### src/rtl/mem_access_pkg.sv
// Shared definitions for the memory access unit: size encodings, FSM states,
// the latched request payload and byte-lane shift helpers.
package mem_access_pkg;

    localparam int unsigned WORD_W = 32;
    localparam int unsigned HALF_W = 16;
    localparam int unsigned LANE_W = 8;
    localparam int unsigned SIZE_W = 2;
    localparam int unsigned LANE_IDX_W = 2;
    localparam int unsigned SHIFT_W = 5;

    localparam logic [SIZE_W-1:0] SZ_BYTE = 2'b00;
    localparam logic [SIZE_W-1:0] SZ_HALF = 2'b01;
    localparam logic [SIZE_W-1:0] SZ_WORD = 2'b10;
    localparam logic [SIZE_W-1:0] SZ_ILL  = 2'b11;

    typedef enum logic [1:0] {
        ST_IDLE = 2'b00,
        ST_RD   = 2'b01,
        ST_WR   = 2'b10,
        ST_RESP = 2'b11
    } state_t;

    // Request fields captured at acceptance
    typedef struct packed {
        logic                  we;
        logic [SIZE_W-1:0]     size;
        logic                  sign;
        logic [LANE_IDX_W-1:0] lane;
        logic [WORD_W-1:0]     wdata;
    } req_lat_t;

    // Bit offset of byte lane k (little-endian)
    function automatic logic [SHIFT_W-1:0] lane_shift(input logic [LANE_IDX_W-1:0] lane);
        return {lane, 3'b000};
    endfunction

    // Bit offset of the half selected by addr[1]
    function automatic logic [SHIFT_W-1:0] half_shift(input logic hi);
        return {hi, 4'b0000};
    endfunction

endpackage

### src/rtl/mem_lane_merge.sv
// Combinational lane logic.
//   old_word    : current memory word
//   wdata       : right-aligned store data
//   size/lane   : access size and addr[1:0]
//   sign        : sign-extend loads
//   merged_c    : old_word with addressed lanes replaced by wdata
//   extracted_c : addressed lanes shifted to bit 0, sign/zero extended
module mem_lane_merge
    import mem_access_pkg::*;
(
    input  logic [WORD_W-1:0]     old_word,
    input  logic [WORD_W-1:0]     wdata,
    input  logic [SIZE_W-1:0]     size,
    input  logic [LANE_IDX_W-1:0] lane,
    input  logic                  sign,
    output logic [WORD_W-1:0]     merged_c,
    output logic [WORD_W-1:0]     extracted_c
);

    logic [LANE_W-1:0] byte_sel;
    logic [HALF_W-1:0] half_sel;

    always_comb begin
        merged_c    = old_word;
        extracted_c = '0;
        byte_sel    = LANE_W'(old_word >> lane_shift(lane));
        half_sel    = HALF_W'(old_word >> half_shift(lane[1]));
        case (size)
            SZ_BYTE: begin
                merged_c[lane_shift(lane) +: LANE_W] = wdata[LANE_W-1:0];
                extracted_c = {{(WORD_W-LANE_W){sign & byte_sel[LANE_W-1]}}, byte_sel};
            end
            SZ_HALF: begin
                merged_c[half_shift(lane[1]) +: HALF_W] = wdata[HALF_W-1:0];
                extracted_c = {{(WORD_W-HALF_W){sign & half_sel[HALF_W-1]}}, half_sel};
            end
            SZ_WORD: begin
                merged_c    = wdata;
                extracted_c = old_word;
            end
            default: begin
                merged_c    = old_word;
                extracted_c = '0;
            end
        endcase
    end

endmodule

### src/rtl/mem_access_unit.sv
// Load/store initiator for a word-addressed memory with async read and
// sync write. Sub-word stores are read-modify-write.
//   CLK, RST             : clock, async active-low reset
//   req_*                : load/store request handshake and fields
//   resp_valid/rdata/err : one-cycle completion pulse with load data or error
//   mem_a/mem_wd/mem_we  : memory word index, write data, write enable
//   mem_rd               : combinational read data of mem_a
module mem_access_unit
    import mem_access_pkg::*;
#(
    parameter int unsigned ADDR_WIDTH = 32,
    parameter int unsigned DATA_WIDTH = 32,
    parameter int unsigned MEM_DEPTH  = 40000
) (
    input  logic                  CLK,
    input  logic                  RST,
    input  logic                  req_valid,
    output logic                  req_ready,
    input  logic                  req_we,
    input  logic [1:0]            req_size,
    input  logic                  req_sign,
    input  logic [ADDR_WIDTH-1:0] req_addr,
    input  logic [DATA_WIDTH-1:0] req_wdata,
    output logic                  resp_valid,
    output logic [DATA_WIDTH-1:0] resp_rdata,
    output logic                  resp_err,
    output logic [ADDR_WIDTH-1:0] mem_a,
    output logic [DATA_WIDTH-1:0] mem_wd,
    output logic                  mem_we,
    input  logic [DATA_WIDTH-1:0] mem_rd
);

    localparam logic [ADDR_WIDTH-1:0] DEPTH_W = ADDR_WIDTH'(MEM_DEPTH);

    state_t                state;
    req_lat_t              lat;
    logic                  err_c;
    logic [ADDR_WIDTH-1:0] word_idx_c;
    logic [WORD_W-1:0]     merged_c;
    logic [WORD_W-1:0]     extracted_c;

    // Ready is forced low while reset is held
    assign req_ready  = (state == ST_IDLE) && RST;
    assign word_idx_c = req_addr >> 2;

    // Request error decode: alignment, illegal size, range
    always_comb begin
        err_c = 1'b0;
        case (req_size)
            SZ_BYTE: err_c = 1'b0;
            SZ_HALF: err_c = req_addr[0];
            SZ_WORD: err_c = |req_addr[1:0];
            default: err_c = 1'b1;
        endcase
        if (word_idx_c >= DEPTH_W) begin
            err_c = 1'b1;
        end
    end

    // Lane logic always works on the latched request and live memory data
    mem_lane_merge u_lane (
        .old_word    (mem_rd),
        .wdata       (lat.wdata),
        .size        (lat.size),
        .lane        (lat.lane),
        .sign        (lat.sign),
        .merged_c    (merged_c),
        .extracted_c (extracted_c)
    );

    // Control FSM; response and write-enable are single-cycle pulses by default
    always_ff @(posedge CLK or negedge RST) begin
        if (!RST) begin
            state      <= ST_IDLE;
            lat        <= '0;
            mem_a      <= '0;
            mem_wd     <= '0;
            mem_we     <= 1'b0;
            resp_valid <= 1'b0;
            resp_err   <= 1'b0;
            resp_rdata <= '0;
        end else begin
            mem_we     <= 1'b0;
            resp_valid <= 1'b0;
            resp_err   <= 1'b0;
            resp_rdata <= '0;
            case (state)
                ST_IDLE: begin
                    if (req_valid) begin
                        lat.we    <= req_we;
                        lat.size  <= req_size;
                        lat.sign  <= req_sign;
                        lat.lane  <= req_addr[1:0];
                        lat.wdata <= WORD_W'(req_wdata);
                        mem_a     <= word_idx_c;
                        if (err_c) begin
                            resp_valid <= 1'b1;
                            resp_err   <= 1'b1;
                            state      <= ST_RESP;
                        end else if (req_we && (req_size == SZ_WORD)) begin
                            // Full-word store skips the read phase
                            mem_wd <= req_wdata;
                            mem_we <= 1'b1;
                            state  <= ST_WR;
                        end else begin
                            state <= ST_RD;
                        end
                    end
                end
                ST_RD: begin
                    if (lat.we) begin
                        mem_wd <= DATA_WIDTH'(merged_c);
                        mem_we <= 1'b1;
                        state  <= ST_WR;
                    end else begin
                        resp_rdata <= DATA_WIDTH'(extracted_c);
                        resp_valid <= 1'b1;
                        state      <= ST_RESP;
                    end
                end
                ST_WR: begin
                    resp_valid <= 1'b1;
                    state      <= ST_RESP;
                end
                ST_RESP: begin
                    state <= ST_IDLE;
                end
                default: begin
                    state <= ST_IDLE;
                end
            endcase
        end
    end

endmodule
### config.mk
export PLATFORM = asap7
export DESIGN_NAME = mem_access_unit
export DESIGN_NICKNAME = d
export VERILOG_FILES = /design/src/rtl/mem_access_pkg.sv /design/src/rtl/mem_lane_merge.sv /design/src/rtl/mem_access_unit.sv
export SDC_FILE = /design/constraint.sdc
export NUM_CORES = 1
export LEC_CHECK = 0
export ABC_AREA = 1
export BUFFER_PORTS_ARGS = -buffer_cell BUFx2_ASAP7_75t_R
export CORE_ASPECT_RATIO = 1.5
export CORE_UTILIZATION = 45
export CORNER = BC
export DETAILED_ROUTE_END_ITERATION = 8
export GPL_ROUTABILITY_DRIVEN = 0
export HOLD_SLACK_MARGIN = 12.0
export PLACE_DENSITY = 0.68
export SETUP_SLACK_MARGIN = 20.0
export SYNTH_ARGS = -nofsm -noshare
export SYNTH_HDL_FRONTEND = slang
export SYNTH_HIERARCHICAL = 1
export SYNTH_MINIMUM_KEEP_SIZE = 0
export SYNTH_SLANG_ARGS = --single-unit
export TNS_END_PERCENT = 30
### constraint.sdc
# times in ps, capacitances in fF
create_clock -name CLK -period 390 [get_ports CLK]
set_input_delay 39 -clock CLK [delete_from_list [all_inputs] [get_ports CLK]]
set_output_delay 39 -clock CLK [all_outputs]
set_load 1 [all_outputs]
### asap7_excerpts/config.mk
# From asap7/config.mk (excerpt)
# A value set with ?= is a default, which the design's own settings replace.
export DONT_USE_CELLS          = *x1p*_ASAP7* *xp*_ASAP7*
export DONT_USE_CELLS          += SDF* ICG*
export IO_PLACER_H             ?= M4
export IO_PLACER_V             ?= M5
export PLACE_DENSITY ?= 0.60
export MIN_ROUTING_LAYER       ?= M2
export MIN_CLK_ROUTING_LAYER   ?= M4
export MAX_ROUTING_LAYER       ?= M7
### asap7_excerpts/tech.lef
# From asap7/lef/asap7_tech_1x_201209.lef (excerpt)
LAYER M1
  TYPE ROUTING ;
  DIRECTION VERTICAL ;
  PITCH 0.036 ;
  WIDTH 0.018 ;
END M1
LAYER M2
  TYPE ROUTING ;
  DIRECTION HORIZONTAL ;
  WIDTH 0.018 ;
  PITCH 0.045 0.036 ;
END M2
LAYER M3
  TYPE ROUTING ;
  DIRECTION VERTICAL ;
  PITCH 0.036 ;
  WIDTH 0.018 ;
END M3
LAYER M4
  TYPE ROUTING ;
  DIRECTION HORIZONTAL ;
  PITCH 0.048 ;
  WIDTH 0.024 ;
END M4
LAYER M5
  TYPE ROUTING ;
  DIRECTION VERTICAL ;
  PITCH 0.048 ;
  WIDTH 0.024 ;
END M5
LAYER M6
  TYPE ROUTING ;
  DIRECTION HORIZONTAL ;
  PITCH 0.064 ;
  WIDTH 0.032 ;
END M6
LAYER M7
  TYPE ROUTING ;
  DIRECTION VERTICAL ;
  PITCH 0.064 ;
  WIDTH 0.032 ;
  TYPE ROUTING ;
  DIRECTION VERTICAL ;
END M7
# From asap7/lef/asap7sc7p5t_28_R_1x_220121a.lef (excerpt)
SITE asap7sc7p5t
  CLASS CORE ;
  SIZE 0.054 BY 0.270 ;
END asap7sc7p5t
### asap7_excerpts/setRC.tcl
# From asap7/setRC.tcl (excerpt)
# Resistance in kohm and capacitance in fF, per um of wire. Final timing uses extracted values instead.
set_layer_rc -layer M2 -resistance 4.62311E-02 -capacitance 1.84542E-01
set_layer_rc -layer M3 -resistance 3.63251E-02 -capacitance 1.53955E-01
set_layer_rc -layer M4 -resistance 2.03083E-02 -capacitance 1.89434E-01
set_layer_rc -layer M5 -resistance 1.93005E-02 -capacitance 1.71593E-01
set_layer_rc -layer M6 -resistance 1.18619E-02 -capacitance 1.76146E-01
set_layer_rc -layer M7 -resistance 1.25311E-02 -capacitance 1.47030E-01
set_wire_rc -signal -resistance 3.23151E-02 -capacitance 1.73323E-01
set_wire_rc -clock -resistance 5.13971E-02 -capacitance 1.44549E-01
### asap7_excerpts/cells.lib
/* Parts of the Liberty data used for synthesis and timing (excerpt, values as in the source).
   Cells: for some kinds of gate, the type with the most total area after synthesis (run 1). Some
   cells of the worst setup path after layout (run 1) are included. Delay tables are given for some
   arcs of that path, cut to the rows and columns near its slews and loads. Of an arc's conditions,
   only those that set its delay on the path are kept. All files have the units and conditions of
   the first. Other cells, attributes and tables are omitted. */
/* asap7/lib/NLDM/asap7sc7p5t_AO_RVT_FF_nldm_211120.lib.gz */
library (asap7sc7p5t_AO_RVT_FF_nldm_211120) {
  delay_model : table_lookup;
  capacitive_load_unit (1,ff);
  leakage_power_unit : "1pW";
  time_unit : "1ps";
  voltage_unit : "1V";
  nom_temperature : 0;
  nom_voltage : 0.77;
  operating_conditions (PVT_0P77V_0C) {
    process : 1;
    temperature : 0;
    voltage : 0.77;
  }
  lu_table_template (delay_template_7x7_x1) {
    variable_1 : input_net_transition;
    variable_2 : total_output_net_capacitance;
  }
  cell (AO21x1_ASAP7_75t_R) {
    area : 0.08748;
    pin (Y) {
      direction : output;
      function : "(A1 * A2) + (B)";
      timing () {
        related_pin : "B";
        timing_sense : positive_unate;
        timing_type : combinational;
        when : "(!A1 * A2)";
        cell_fall (delay_template_7x7_x1) {
          index_1 ("5, 10, 20");
          index_2 ("0.72, 1.44");
          values ( \
            "14.9859, 17.1689", \
            "16.1007, 18.2854", \
            "18.1893, 20.3957" \
          );
        }
      }
    }
    pin (A1) {
      direction : input;
      capacitance : 0.620008;
    }
    pin (A2) {
      direction : input;
      capacitance : 0.634173;
    }
    pin (B) {
      direction : input;
      capacitance : 0.634463;
    }
  }
  cell (AOI21x1_ASAP7_75t_R) {
    area : 0.11664;
    leakage_power () {
      value : 80.7926;
    }
    pin (Y) {
      direction : output;
      function : "(!A1 * !B) + (!A2 * !B)";
    }
    pin (A1) {
      direction : input;
      capacitance : 1.23979;
    }
    pin (A2) {
      direction : input;
      capacitance : 1.08977;
    }
    pin (B) {
      direction : input;
      capacitance : 1.24162;
    }
  }
}
/* asap7/lib/NLDM/asap7sc7p5t_INVBUF_RVT_FF_nldm_220122.lib.gz */
library (asap7sc7p5t_INVBUF_RVT_FF_nldm_211120) {
  lu_table_template (delay_template_7x7_x1) {
    variable_1 : input_net_transition;
    variable_2 : total_output_net_capacitance;
  }
  cell (BUFx3_ASAP7_75t_R) {
    area : 0.08748;
    pin (Y) {
      direction : output;
      function : "A";
      timing () {
        related_pin : "A";
        timing_sense : positive_unate;
        timing_type : combinational;
        cell_fall (delay_template_7x7_x1) {
          index_1 ("20, 40, 80");
          index_2 ("11.52, 23.04, 46.08");
          values ( \
            "26.0084, 35.091, 52.977", \
            "30.9357, 40.0614, 57.9568", \
            "37.8172, 47.0131, 64.9496" \
          );
        }
      }
    }
    pin (A) {
      direction : input;
      capacitance : 0.693513;
    }
  }
  cell (INVx1_ASAP7_75t_R) {
    area : 0.04374;
    pin (Y) {
      direction : output;
      function : "!A";
      timing () {
        related_pin : "A";
        timing_sense : negative_unate;
        timing_type : combinational;
        cell_rise (delay_template_7x7_x1) {
          index_1 ("20, 40, 80");
          index_2 ("2.88, 5.76, 11.52");
          values ( \
            "16.0743, 23.6779, 38.7117", \
            "21.4407, 30.6086, 45.8807", \
            "28.861, 41.2033, 59.6935" \
          );
        }
      }
    }
    pin (A) {
      direction : input;
      capacitance : 0.683716;
    }
  }
}
/* asap7/lib/NLDM/asap7sc7p5t_SIMPLE_RVT_FF_nldm_211120.lib.gz */
library (asap7sc7p5t_SIMPLE_RVT_FF_nldm_250407) {
  lu_table_template (delay_template_7x7) {
    variable_1 : input_net_transition;
    variable_2 : total_output_net_capacitance;
  }
  cell (AND3x1_ASAP7_75t_R) {
    area : 0.08748;
    pin (Y) {
      direction : output;
      function : "(A * B * C)";
      timing () {
        related_pin : "C";
        timing_sense : positive_unate;
        timing_type : combinational;
        cell_fall (delay_template_7x7) {
          index_1 ("10, 20");
          index_2 ("0.72, 1.44, 2.88");
          values ( \
            "13.1027, 15.0537, 18.5917", \
            "15.9746, 17.9579, 21.5274" \
          );
        }
      }
    }
    pin (A) {
      direction : input;
      capacitance : 0.653322;
    }
    pin (B) {
      direction : input;
      capacitance : 0.612447;
    }
    pin (C) {
      direction : input;
      capacitance : 0.645417;
    }
  }
  cell (NOR2x1_ASAP7_75t_R) {
    area : 0.08748;
    cell_leakage_power : 45.8729;
    leakage_power () {
      value : 45.8729;
    }
    pin (Y) {
      direction : output;
      function : "(!A * !B)";
    }
    pin (A) {
      direction : input;
      capacitance : 1.08944;
    }
    pin (B) {
      direction : input;
      capacitance : 1.10419;
    }
  }
}
/* asap7/lib/NLDM/asap7sc7p5t_SEQ_RVT_FF_nldm_220123.lib */
library (asap7sc7p5t_SEQ_RVT_FF_nldm_220123) {
  lu_table_template (delay_template_7x7) {
    variable_1 : input_net_transition;
    variable_2 : total_output_net_capacitance;
  }
  cell (DFFASRHQNx1_ASAP7_75t_R) {
    area : 0.37908;
    leakage_power () {
      value : 190.671;
    }
    pin (QN) {
      direction : output;
      function : "IQN";
      timing () {
        related_pin : "CLK";
        timing_sense : non_unate;
        timing_type : rising_edge;
        cell_fall (delay_template_7x7) {
          index_1 ("10, 20, 40");
          index_2 ("1.44, 2.88");
          values ( \
            "41.9779, 48.2945", \
            "44.7739, 51.0991", \
            "48.9207, 55.2367" \
          );
        }
      }
    }
    pin (CLK) {
      direction : input;
      capacitance : 0.503152;
    }
    pin (D) {
      direction : input;
      capacitance : 0.623429;
    }
    pin (RESETN) {
      direction : input;
      capacitance : 0.802909;
    }
    pin (SETN) {
      direction : input;
      capacitance : 1.16446;
    }
    ff (IQN,IQNN) {
      clear : "!SETN";
      clocked_on : "CLK";
      next_state : "!D";
      preset : "!RESETN";
    }
  }
}
# Cells and area after synthesis (run 1), for the excerpt's cell types
synth_cells_by_type:
  columns: ["cell_type", "n", "total_area_um2"]
  rows:
  - ["DFFASRHQNx1", 137, 51.934]
  - ["NOR2x1", 204, 17.846]
  - ["AOI21x1", 89, 10.381]
  - ["AO21x1", 105, 9.185]
  - ["INVx1", 187, 8.179]
  - ["AND3x1", 81, 7.086]
  - ["BUFx3", 11, 0.962]
  - ["other types (20)", 293, 29.452]
  - ["all cells", 1107, 135.025]

# Worst setup path after layout (run 1), arc by arc
# Loads are pin plus wire capacitance. Wire resistance can move a delay away from a plain table lookup.
layout_path_start:
  path_type: "flip-flop to flip-flop"
  launch_clk_at_ps: 62.6
layout_path_arcs:
  columns: ["cell_type", "pins", "edges", "input_wire_delay_ps", "input_slew_ps", "fanout", "output_load_fF", "arc_delay_ps", "out_arrival_ps"]
  rows:
  - ["DFFASRHQNx1", "CLK -> QN", "rise -> fall", 0.0, 11.8, 2, 2.06, 45.1, 107.7]
  - ["INVx1", "A -> Y", "fall -> rise", 0.1, 23.0, 3, 3.35, 18.1, 125.9]
  - ["BUFx3", "A -> Y", "rise -> rise", 0.2, 25.0, 12, 17.45, 29.4, 155.5]
  - ["INVx3", "A -> Y", "rise -> fall", 2.4, 42.0, 9, 8.93, 18.5, 176.4]
  - ["NAND2x2", "B -> Y", "fall -> rise", 0.6, 25.9, 17, 21.52, 36.3, 213.3]
  - ["OAI21x1", "B -> Y", "rise -> fall", 2.6, 88.2, 8, 9.45, 44.7, 260.6]
  - ["BUFx3", "A -> Y", "fall -> fall", 1.7, 65.7, 14, 17.72, 39.4, 301.7]
  - ["AOI21x1", "A2 -> Y", "fall -> rise", 1.7, 36.0, 1, 1.40, 15.1, 318.5]
  - ["OAI21x1", "B -> Y", "rise -> fall", 0.1, 17.8, 1, 0.69, 9.2, 327.7]
  - ["AND3x1", "C -> Y", "fall -> fall", 0.0, 11.1, 1, 0.69, 13.3, 341.1]
  - ["AO21x1", "B -> Y", "fall -> fall", 0.0, 9.3, 1, 1.29, 17.6, 358.7]
  - ["NOR2x1", "A -> Y", "fall -> rise", 0.1, 10.4, 1, 1.20, 9.5, 368.3]
  - ["NOR2x1", "B -> Y", "rise -> fall", 0.1, 27.8, 1, 0.71, 9.7, 378.1]
layout_capture:
  arrival_time_ps: 378.1
  required_ps: 446.9
  path_slack_ps: 68.8

==> results of run 1 <==
## routing by layer
metal	share of wire	global-route usage
M2	0.32	0.233
M3	0.54	0.266
M4	0.11	0.0405
M5	0.034	0.0351
M6	0	0
M7	0	0
## sequential cells by signal, indices dropped and copies added (netlist names)
signal      count
state           2
mem_a          30
mem_wd         32
resp_err        1
resp_rdata     32
resp_valid      1
mem_we          1
lat            38
## cell usage after synthesis (all sizes together)
cell	count
BUF	73
TIEHI	1
INV	193
AO21	105
AND2	9
OAI22	6
NAND3	7
OAI21	76
NOR2	206
DFFASRHQN	137
NAND2	114
OA21	3
AND3	81
AOI21	89
AOI22	6
TIELO	1
## power by group through the flow
stage / Sequential, µW / Combinational [µW] / Clock, µW
after floorplan: 953 / 1940 / 0
after global placement: 973 / 2250 / 0
after detailed placement: 971 / 2270 / 0
after CTS: 964 / 2440 / 537
after global routing: 976 / 2570 / 556
final: 967 / 2460 / 531
## logic make-up after synthesis
family,Yosys count,synth area share
buf+inv,266,0.112
other cells,2,0.000648
compound gates,285,0.226
flops,137,0.385
simple gates,417,0.277
## path summary, 6_finish.rpt
check,cells past startpoint,to,start,slack [ps]
min reg2reg,3,mem_wd[20],mem_wd[20],49
max reg2reg,12,mem_wd[12],lat[35],69
min,4,lat[11],req_wdata[11],16
max in group asynchronous,4,mem_a[5],RST,332
min in group asynchronous,4,mem_wd[14],RST,18
max,12,mem_wd[12],lat[35],69
## cell type report
class	count	area, µm²
clock inverter	12	1.08
sequential	137	51.9
tie	139	6.08
multi-input combinational	702	68.0
fill	1629	120
timing repair buffer	444	32.9
inverter	193	8.66
tap	156	4.55
clock buffer	20	3.85
## tightest hold or removal path, cell delays in order
cell	delay, ps
BUFx2	11
BUFx2	14
BUFx2	14
AO21x1	14
## per-stage QoR
| step | worst slack (ps) | instance area [µm²] | std cells | power [µW] |
|---|---|---|---|---|
| after floorplan | 158 | 141 | 1244 | 2890 |
| after global placement | 79.3 | 156 | 1545 | 3220 |
| after detailed placement | 74.1 | 156 | 1545 | 3240 |
| after CTS | 73.1 | 176 | 1793 | 3940 |
| after global routing | 58.6 | 177 | 1803 | 4110 |
| final | 68.8 | 177 | 1803 | 3960 |
==> impl_metrics.tcl, run 1 <==
set metrics [dict create \
    period_needed_ps 321 \
    yosysWarningCount 33 \
    core_um2 297 \
    whs_ps 15.5 \
    cts_max_path_buffers 2 \
    wirelength_um 3640 \
    power.internal_uw 2110 \
    grt.total_usage 0.118 \
    wl_m2_um 1170 \
    route.detailed.drc 0 \
    hp-class "in2reg" \
    overflow 0 \
    ys_seq_area_frac 0.385 \
    drv_slew 0 \
    cap_violations 0 \
    vias_per_cell 6.31 \
    fin_skew_ps 5.29 \
    pwr-share-clk 0.134 \
    ctsHoldBuffers 216 \
    synth_area_um2 135 \
    clock_latency_ps 65 \
    post-dp-hpwl_um 2630 \
    post-cts-setup-buffers 0 \
    syn_inst 1107 \
    hold_violations 0 \
    synth_area_leaders "DFFASRHQNx1 (38%), NOR2x1 (13%), AOI21x1 (7.7%)" \
    nNetsFinal 1737 \
    cpMaxStageDelayCell "DFFASRHQNx1" \
    wl_per_cell_um 2.02 \
    grt_pass1_vias 10854 \
    critPathTopFamily "buffers and inverters" \
    final_cell_mix "BUFx2 (426), NOR2x1 (204), INVx1 (187), DFFASRHQNx1 (137), TIEHIx1 (137)" \
    cp-start-kind "flip-flop" \
    ios 203 \
    die-area_um2 375 \
    yosysTopAreaCellShare 0.385 \
    arrival_ps 378 \
    seq_power_share 0.244 \
    n_antenna_cell 0 \
    combPwrFrac 0.622 \
    routed-wl-m3_um 1960 \
    switching_share 0.468 \
    finish.utilization 0.596 \
    drive_above_1_share 0.304 \
    dr.pass1.iters 4 \
    path_clk_slew_ps 13 \
    root_buffer "BUFx4" \
    cts_max_level 4 \
    worstSetupPathType "reg2reg" \
    cts_buffers 17 \
    ys_ff_latch 137 \
    initial_utilization 0.455 \
    grt_pass1_wl_um 5570 \
    worst_slew_pin_slew_ps 205 \
    grt_max_degree 139 \
    fp-row-count 78 \
    setup_violations 0 \
    synth.distinct_cells 27 \
    rsz0062_at_grt "false" \
    fp.dieW_um 16.1 \
    crit_fanout 17 \
    outcome "finished, final reports clean" \
    post_cts_resized 0 \
    die_height_um 23.2 \
    switchingPower_uw 1860 \
    mostFrequentLayoutCell "BUFx2" \
    buffer_ports.inserted 200 \
    tritoncts "built" \
    crit_chain "INVx1 -> BUFx3 -> INVx3 -> NAND2x2 -> OAI21x1 -> BUFx3 -> AOI21x1 -> OAI21x1 -> AND3x1 -> AO21x1 -> NOR2x1 -> NOR2x1" \
    max_freq_mhz 3110 \
    vdd_drop_max_uv 8350 \
    min_period_over_period 0.824 \
    ant_nets 0 \
    cp_slowest_stage_delay_ps 45 \
    clkSinkCount 137 \
    wl_m4_um 387 \
    synth_area_leader_cell "DFFASRHQNx1" \
    avgSynthCellArea_um2 0.122 \
    cellPowerDensity_nw_per_um2 22400 \
    finalSetupTns_ps 0 \
    required_ps 447 \
    critical_path_buf_inv_count 4 \
    vias 11376 \
    maxSlewHeadroom 0.359 \
    drt_iter0_drc 200 \
    areaGrowthSynthToFinish_pct 31.1 \
    critPathCaptureType "flip-flop" \
    power_leakage_uw 0.0858 \
]
No activity file was read; power rests on OpenSTA's default activity.
==> inputs of run 2 (changes only) <==
- clock period: 390 -> 310 ps (I/O delays scaled with it)
==> run 2 against run 1 <==
Register-to-register slack worse by 58 ps; utilization rose by 1.4 points; critical path type unchanged; largest power group unchanged; highest routed layer unchanged; hold slack improved by 0.61 ps; critical endpoint is now lat[24].
==> impl_metrics.tcl, run 2 (same netlist as run 1, synthesis figures left out) <==
set metrics [dict create \
    nNetsFinal 1785 \
    setup_violations 0 \
    rr_startpoint "state[0]" \
    drt_iter0_drc 161 \
    critPathCaptureType "flip-flop" \
    dr.pass1.iters 4 \
    wirelength_um 3650 \
    pwr-share-clk 0.133 \
    holdPathStages 5 \
    switchingPower_uw 2380 \
    areaGrowthSynthToFinish_pct 34.3 \
    hold_violations 0 \
    buffer_ports.inserted 200 \
    seq_power_share 0.239 \
    grt_pass1_wl_um 5690 \
    reg_top3 "lat: 38 flops, mem_wd: 32 flops, resp_rdata: 32 flops" \
    root_buffer "BUFx4" \
    combPwrFrac 0.627 \
    fin_total_pwr_uw 5090 \
    ant_nets 0 \
    n_antenna_cell 0 \
    wl_per_cell_um 1.97 \
    initial_utilization 0.455 \
    worstSetupPathType "reg2reg" \
    cellPowerDensity_nw_per_um2 28100 \
    arrival_ps 348 \
    rsz0062_at_grt "true" \
    die-area_um2 375 \
    switching_share 0.468 \
    drive_above_1_share 0.324 \
    crit_fanout 78 \
    grt.total_usage 0.120 \
    cp-start-kind "flip-flop" \
    power.internal_uw 2710 \
    min_period_over_period 0.964 \
    min_from "req_wdata[16]" \
    clock_latency_ps 64 \
    regMostFlops "lat" \
    drv_slew 0 \
    cap_violations 0 \
    fin_cells 1851 \
    route.detailed.drc 0 \
    post_cts_resized 0 \
    worst_slew_pin_slew_ps 191 \
    post-dp-hpwl_um 2660 \
    fp-row-count 78 \
    power_leakage_uw 0.0887 \
    max_freq_mhz 3350 \
    required_ps 359 \
    grt_pass1_vias 11191 \
    vdd_drop_max_uv 9450 \
    mostFrequentLayoutCell "BUFx2" \
    cts_max_level 4 \
    finalSetupTns_ps 0 \
    path_clk_slew_ps 14 \
    reg2regPathDepth 6 \
    cts_max_path_buffers 2 \
    outcome "finished, final reports clean" \
    grt_max_degree 79 \
    cts_buffers 17 \
    vias_per_cell 6.26 \
    period_needed_ps 299 \
    maxSlewHeadroom 0.402 \
    fin_skew_ps 3.91 \
    vias 11585 \
    hp-class "in2reg" \
    die_height_um 23.2 \
    overflow 0 \
    clkSinkCount 137 \
    largest_reg_flops 38 \
    ios 203 \
    final_cell_mix "BUFx2 (462), NOR2x1 (204), INVx1 (187), DFFASRHQNx1 (137), TIEHIx1 (137)" \
    fp.dieW_um 16.1 \
    tritoncts "built" \
    place_inst 1555 \
    core_um2 297 \
    cp-startpoint "state[0]" \
]
run 2: changes by cell type in the layout (fill, tap and decap cells not counted), sizes merged:
cell,previous run,this run
BUF,464,510
CKINVDC,0,2
run 2: power by group through the flow:
| stage | logic (µW) | clock network, µW | registers, µW |
|---|---|---|---|
| after floorplan | 2440 | 0 | 1200 |
| after CTS | 3150 | 686 | 1220 |
| after detailed placement | 2850 | 0 | 1230 |
| after global routing | 3330 | 705 | 1230 |
| after global placement | 2830 | 0 | 1230 |
| final | 3190 | 679 | 1220 |
run 2: layout make-up:
class | count | area (µm²)
Fill cell | 1609 | 115
Multi-Input combinational cell | 702 | 68.0
Sequential cell | 137 | 51.9
Timing Repair Buffer | 492 | 36.7
Inverter | 193 | 8.66
Tie cell | 139 | 6.08
Tap cell | 156 | 4.55
Clock buffer | 18 | 3.60
Clock inverter | 14 | 1.78
run 2: worst paths after layout:
path	endpoint	slack, ps
max	lat[24]	11
min	lat[16]	16
max reg2reg	lat[24]	11
min reg2reg	mem_wd[20]	49
max in group asynchronous	lat[32]	240
min in group asynchronous	resp_rdata[11]	22
run 2: per-layer routing:
metal | vias to the layer above | GRT usage | wire (µm)
M1 | 4459 | - | -
M4 | 112 | 0.0376 | 380
M3 | 767 | 0.271 | 1970
M7 | - | 0 | 0
M6 | 0 | 0 | 0
M2 | 6247 | 0.238 | 1190
M5 | 0 | 0.0337 | 112
run 2: metrics by stage:
step | setup WS (ps) | hold slack [ps] | util | cell area (µm²)
floorplan | 78.2 | 14.1 | - | 141
global placement | 53.3 | 36.0 | 0.528 | 157
detailed placement | 50.9 | 36.5 | 0.528 | 157
CTS | 26.2 | 12.2 | 0.611 | 181
global route | 17.0 | 12.9 | 0.611 | 181
finish | 11.2 | 16.1 | 0.611 | 181
run 2: worst max-delay path: stages, from the launching register on:
cell,delay (ps)
DFFASRHQNx1,61
AND3x4,33
BUFx6f,24
BUFx6f,38
NOR2x1,22
AO21x1,16
BUFx2,14
run 2: repair_timing:
action,4_1_cts,5_1_grt
setup buffers,0,1
hold buffers,263,0
endpoints found under the setup margin,0,11
hold endpoints to repair,189,0
==> inputs of run 3 (changes only) <==
- clock period: 310 -> 381 ps (I/O delays scaled with it)
==> run 3 against run 2 <==
Clock power is 20% lower; final cell count is 2.4% lower; worst setup slack better by 56 ps; cell area is 2.3% lower; die area stayed put; sequential power is 19% lower; hold slack worse by 0.94 ps; register-to-register slack better by 56 ps; utilization is 1.4 points lower; critical path type unchanged; largest cell class unchanged.
==> impl_metrics.tcl, run 3 (same netlist as run 1, synthesis figures left out) <==
set metrics [dict create \
    outcome "finished, final reports clean" \
    grt_pass1_vias 10769 \
    rr_startpoint "lat[35]" \
    crit_fanout 14 \
    worstSetupPathType "reg2reg" \
    fp.dieW_um 16.1 \
    post-cts-setup-buffers 0 \
    core_um2 297 \
    worst_slew_pin_slew_ps 189 \
    hp-class "in2reg" \
    route.detailed.drc 0 \
    setup_violations 0 \
    final_area_um2 177 \
    regMostFlops "lat" \
    overflow 0 \
    vias_per_cell 6.14 \
    critical_path_buf_inv_count 3 \
    final_cell_mix "BUFx2 (428), NOR2x1 (204), INVx1 (187), DFFASRHQNx1 (137), TIEHIx1 (137)" \
    n_antenna_cell 0 \
    cp_slowest_stage_delay_ps 66 \
    cpMaxStageDelayCell "INVx1" \
    areaGrowthSynthToFinish_pct 31.2 \
    min_period_over_period 0.825 \
    combPwrFrac 0.621 \
    cellPowerDensity_nw_per_um2 22900 \
    initial_utilization 0.455 \
    rsz0062_at_grt "false" \
    vdd_drop_max_uv 8660 \
    power_leakage_uw 0.0858 \
    cts_max_level 4 \
    cts_buffers 17 \
    nNetsFinal 1741 \
    maxSlewHeadroom 0.408 \
    finalSetupTns_ps 0 \
    ff2ff_setup_slack_ps 67 \
    min_from "req_size[0]" \
    dr.pass1.iters 4 \
    max_freq_mhz 3180 \
    post-dp-hpwl_um 2640 \
    root_buffer "BUFx4" \
    crit_chain "INVx1 -> BUFx3 -> NAND3x1 -> INVx1 -> AND2x2 -> NOR2x1 -> NAND2x1 -> AND3x1 -> AO21x1 -> NOR2x1 -> NOR2x1" \
    die-area_um2 375 \
    cp-start-kind "flip-flop" \
    cts_max_path_buffers 2 \
    largest_reg_flops 38 \
    power.internal_uw 2150 \
    drive_above_1_share 0.306 \
    die_height_um 23.2 \
    drt_iter0_drc 206 \
    vias 11088 \
    grt_pass1_wl_um 5560 \
    critPathMostFrequentCell "NOR2x1" \
    critPathCaptureType "flip-flop" \
    reg2regPathDepth 11 \
    timing.rr.end "mem_wd[27]" \
    arrival_ps 371 \
    hold_violations 0 \
    hold_end "lat[35]" \
    required_ps 437 \
    path_clk_slew_ps 13 \
    mostFrequentLayoutCell "BUFx2" \
    whs_ps 15.2 \
    grt_max_degree 67 \
    wl_per_cell_um 1.98 \
    switchingPower_uw 1900 \
    fp-row-count 78 \
    clkSinkCount 137 \
    pwr-share-clk 0.134 \
    period_needed_ps 314 \
    holdPathStages 4 \
    drv_slew 0 \
    switching_share 0.469 \
    cp-startpoint "lat[35]" \
    grt.total_usage 0.118 \
    reg_top3 "lat: 38 flops, mem_wd: 32 flops, resp_rdata: 32 flops" \
    tritoncts "built" \
    clock_latency_ps 64 \
    nFillCells 1655 \
    ant_nets 0 \
    fin_skew_ps 4.28 \
    seq_power_share 0.245 \
    buffer_ports.inserted 200 \
    wirelength_um 3580 \
    ios 203 \
    cap_violations 0 \
    dpl_cell_area_um2 156 \
    critPathTopFamily "simple AND/OR/NAND/NOR gates" \
]
[run 3: changes by cell type in the layout (fill, tap and decap cells not counted), moves of 2 or more]
cell,previous run,this run
BUFx2,462,428
BUFx3,23,18
BUFx6f,7,2
INVx3,3,6
INVx5,6,4
[run 3: metal layers]
metal  up-vias  global-route usage  routed length [µm]  part of all wire
M1        4371                   -                   -                 -
M2        5914               0.235                1200              0.33
M3         700               0.263                1920              0.54
M4         103              0.0387                 353             0.099
M5           0              0.0340                 106             0.030
M6           0                   0                   0                 0
M7           -                   0                   0                 0
[run 3: worst max-delay path by stage]
stage | endpoint | cells past startpoint
floorplan | mem_wd[6] | 12
global placement | mem_wd[27] | 11
detailed placement | mem_wd[27] | 11
CTS | mem_wd[27] | 11
global route | mem_wd[27] | 11
finish | mem_wd[27] | 11
[run 3: power by group through the flow]
| stage | clock network (µW) | logic, µW | registers [µW] |
|---|---|---|---|
| 6_report | 544 | 2510 | 991 |
| 5_1_grt | 567 | 2620 | 1000 |
| 4_1_cts | 549 | 2500 | 990 |
| 3_5_place_dp | 0 | 2310 | 997 |
| 3_3_place_gp | 0 | 2300 | 999 |
| 2_1_floorplan | 0 | 1980 | 975 |
[run 3: timing repair]
action / in CTS / in global routing
gates resized for setup: 0 / 0
endpoints found under the hold margin: 129 / 6
hold buffers: 223 / 6
[run 3: cell type report]
type	count	area, µm²	share of cell area
clock inverter	13	1.12	0.00634
tie	139	6.08	0.0343
inverter	193	8.66	0.0489
sequential	137	51.9	0.293
tap	156	4.55	0.0257
timing repair buffer	448	33.1	0.187
multi-input combinational	702	68.0	0.384
clock buffer	19	3.78	0.0213
[run 3: worst register-to-register path, delay by kind of cell (launching register included)]
kind / cells / stage delay, ps
AOI/OAI and AO/OA: 1 / 18
buffers and inverters: 3 / 101
DFF: 1 / 44
and+or+nand+nor: 7 / 143
[run 3: through the flow]
step / total power (µW) / std cells / utilization / setup WS, ps
global placement: 3290 / 1546 / 0.524 / 80.0
CTS: 4040 / 1801 / 0.596 / 72.8
floorplan: 2960 / 1244 / - / 149
detailed placement: 3310 / 1546 / 0.524 / 76.1
global route: 4190 / 1807 / 0.597 / 58.6
finish: 4050 / 1807 / 0.597 / 66.7
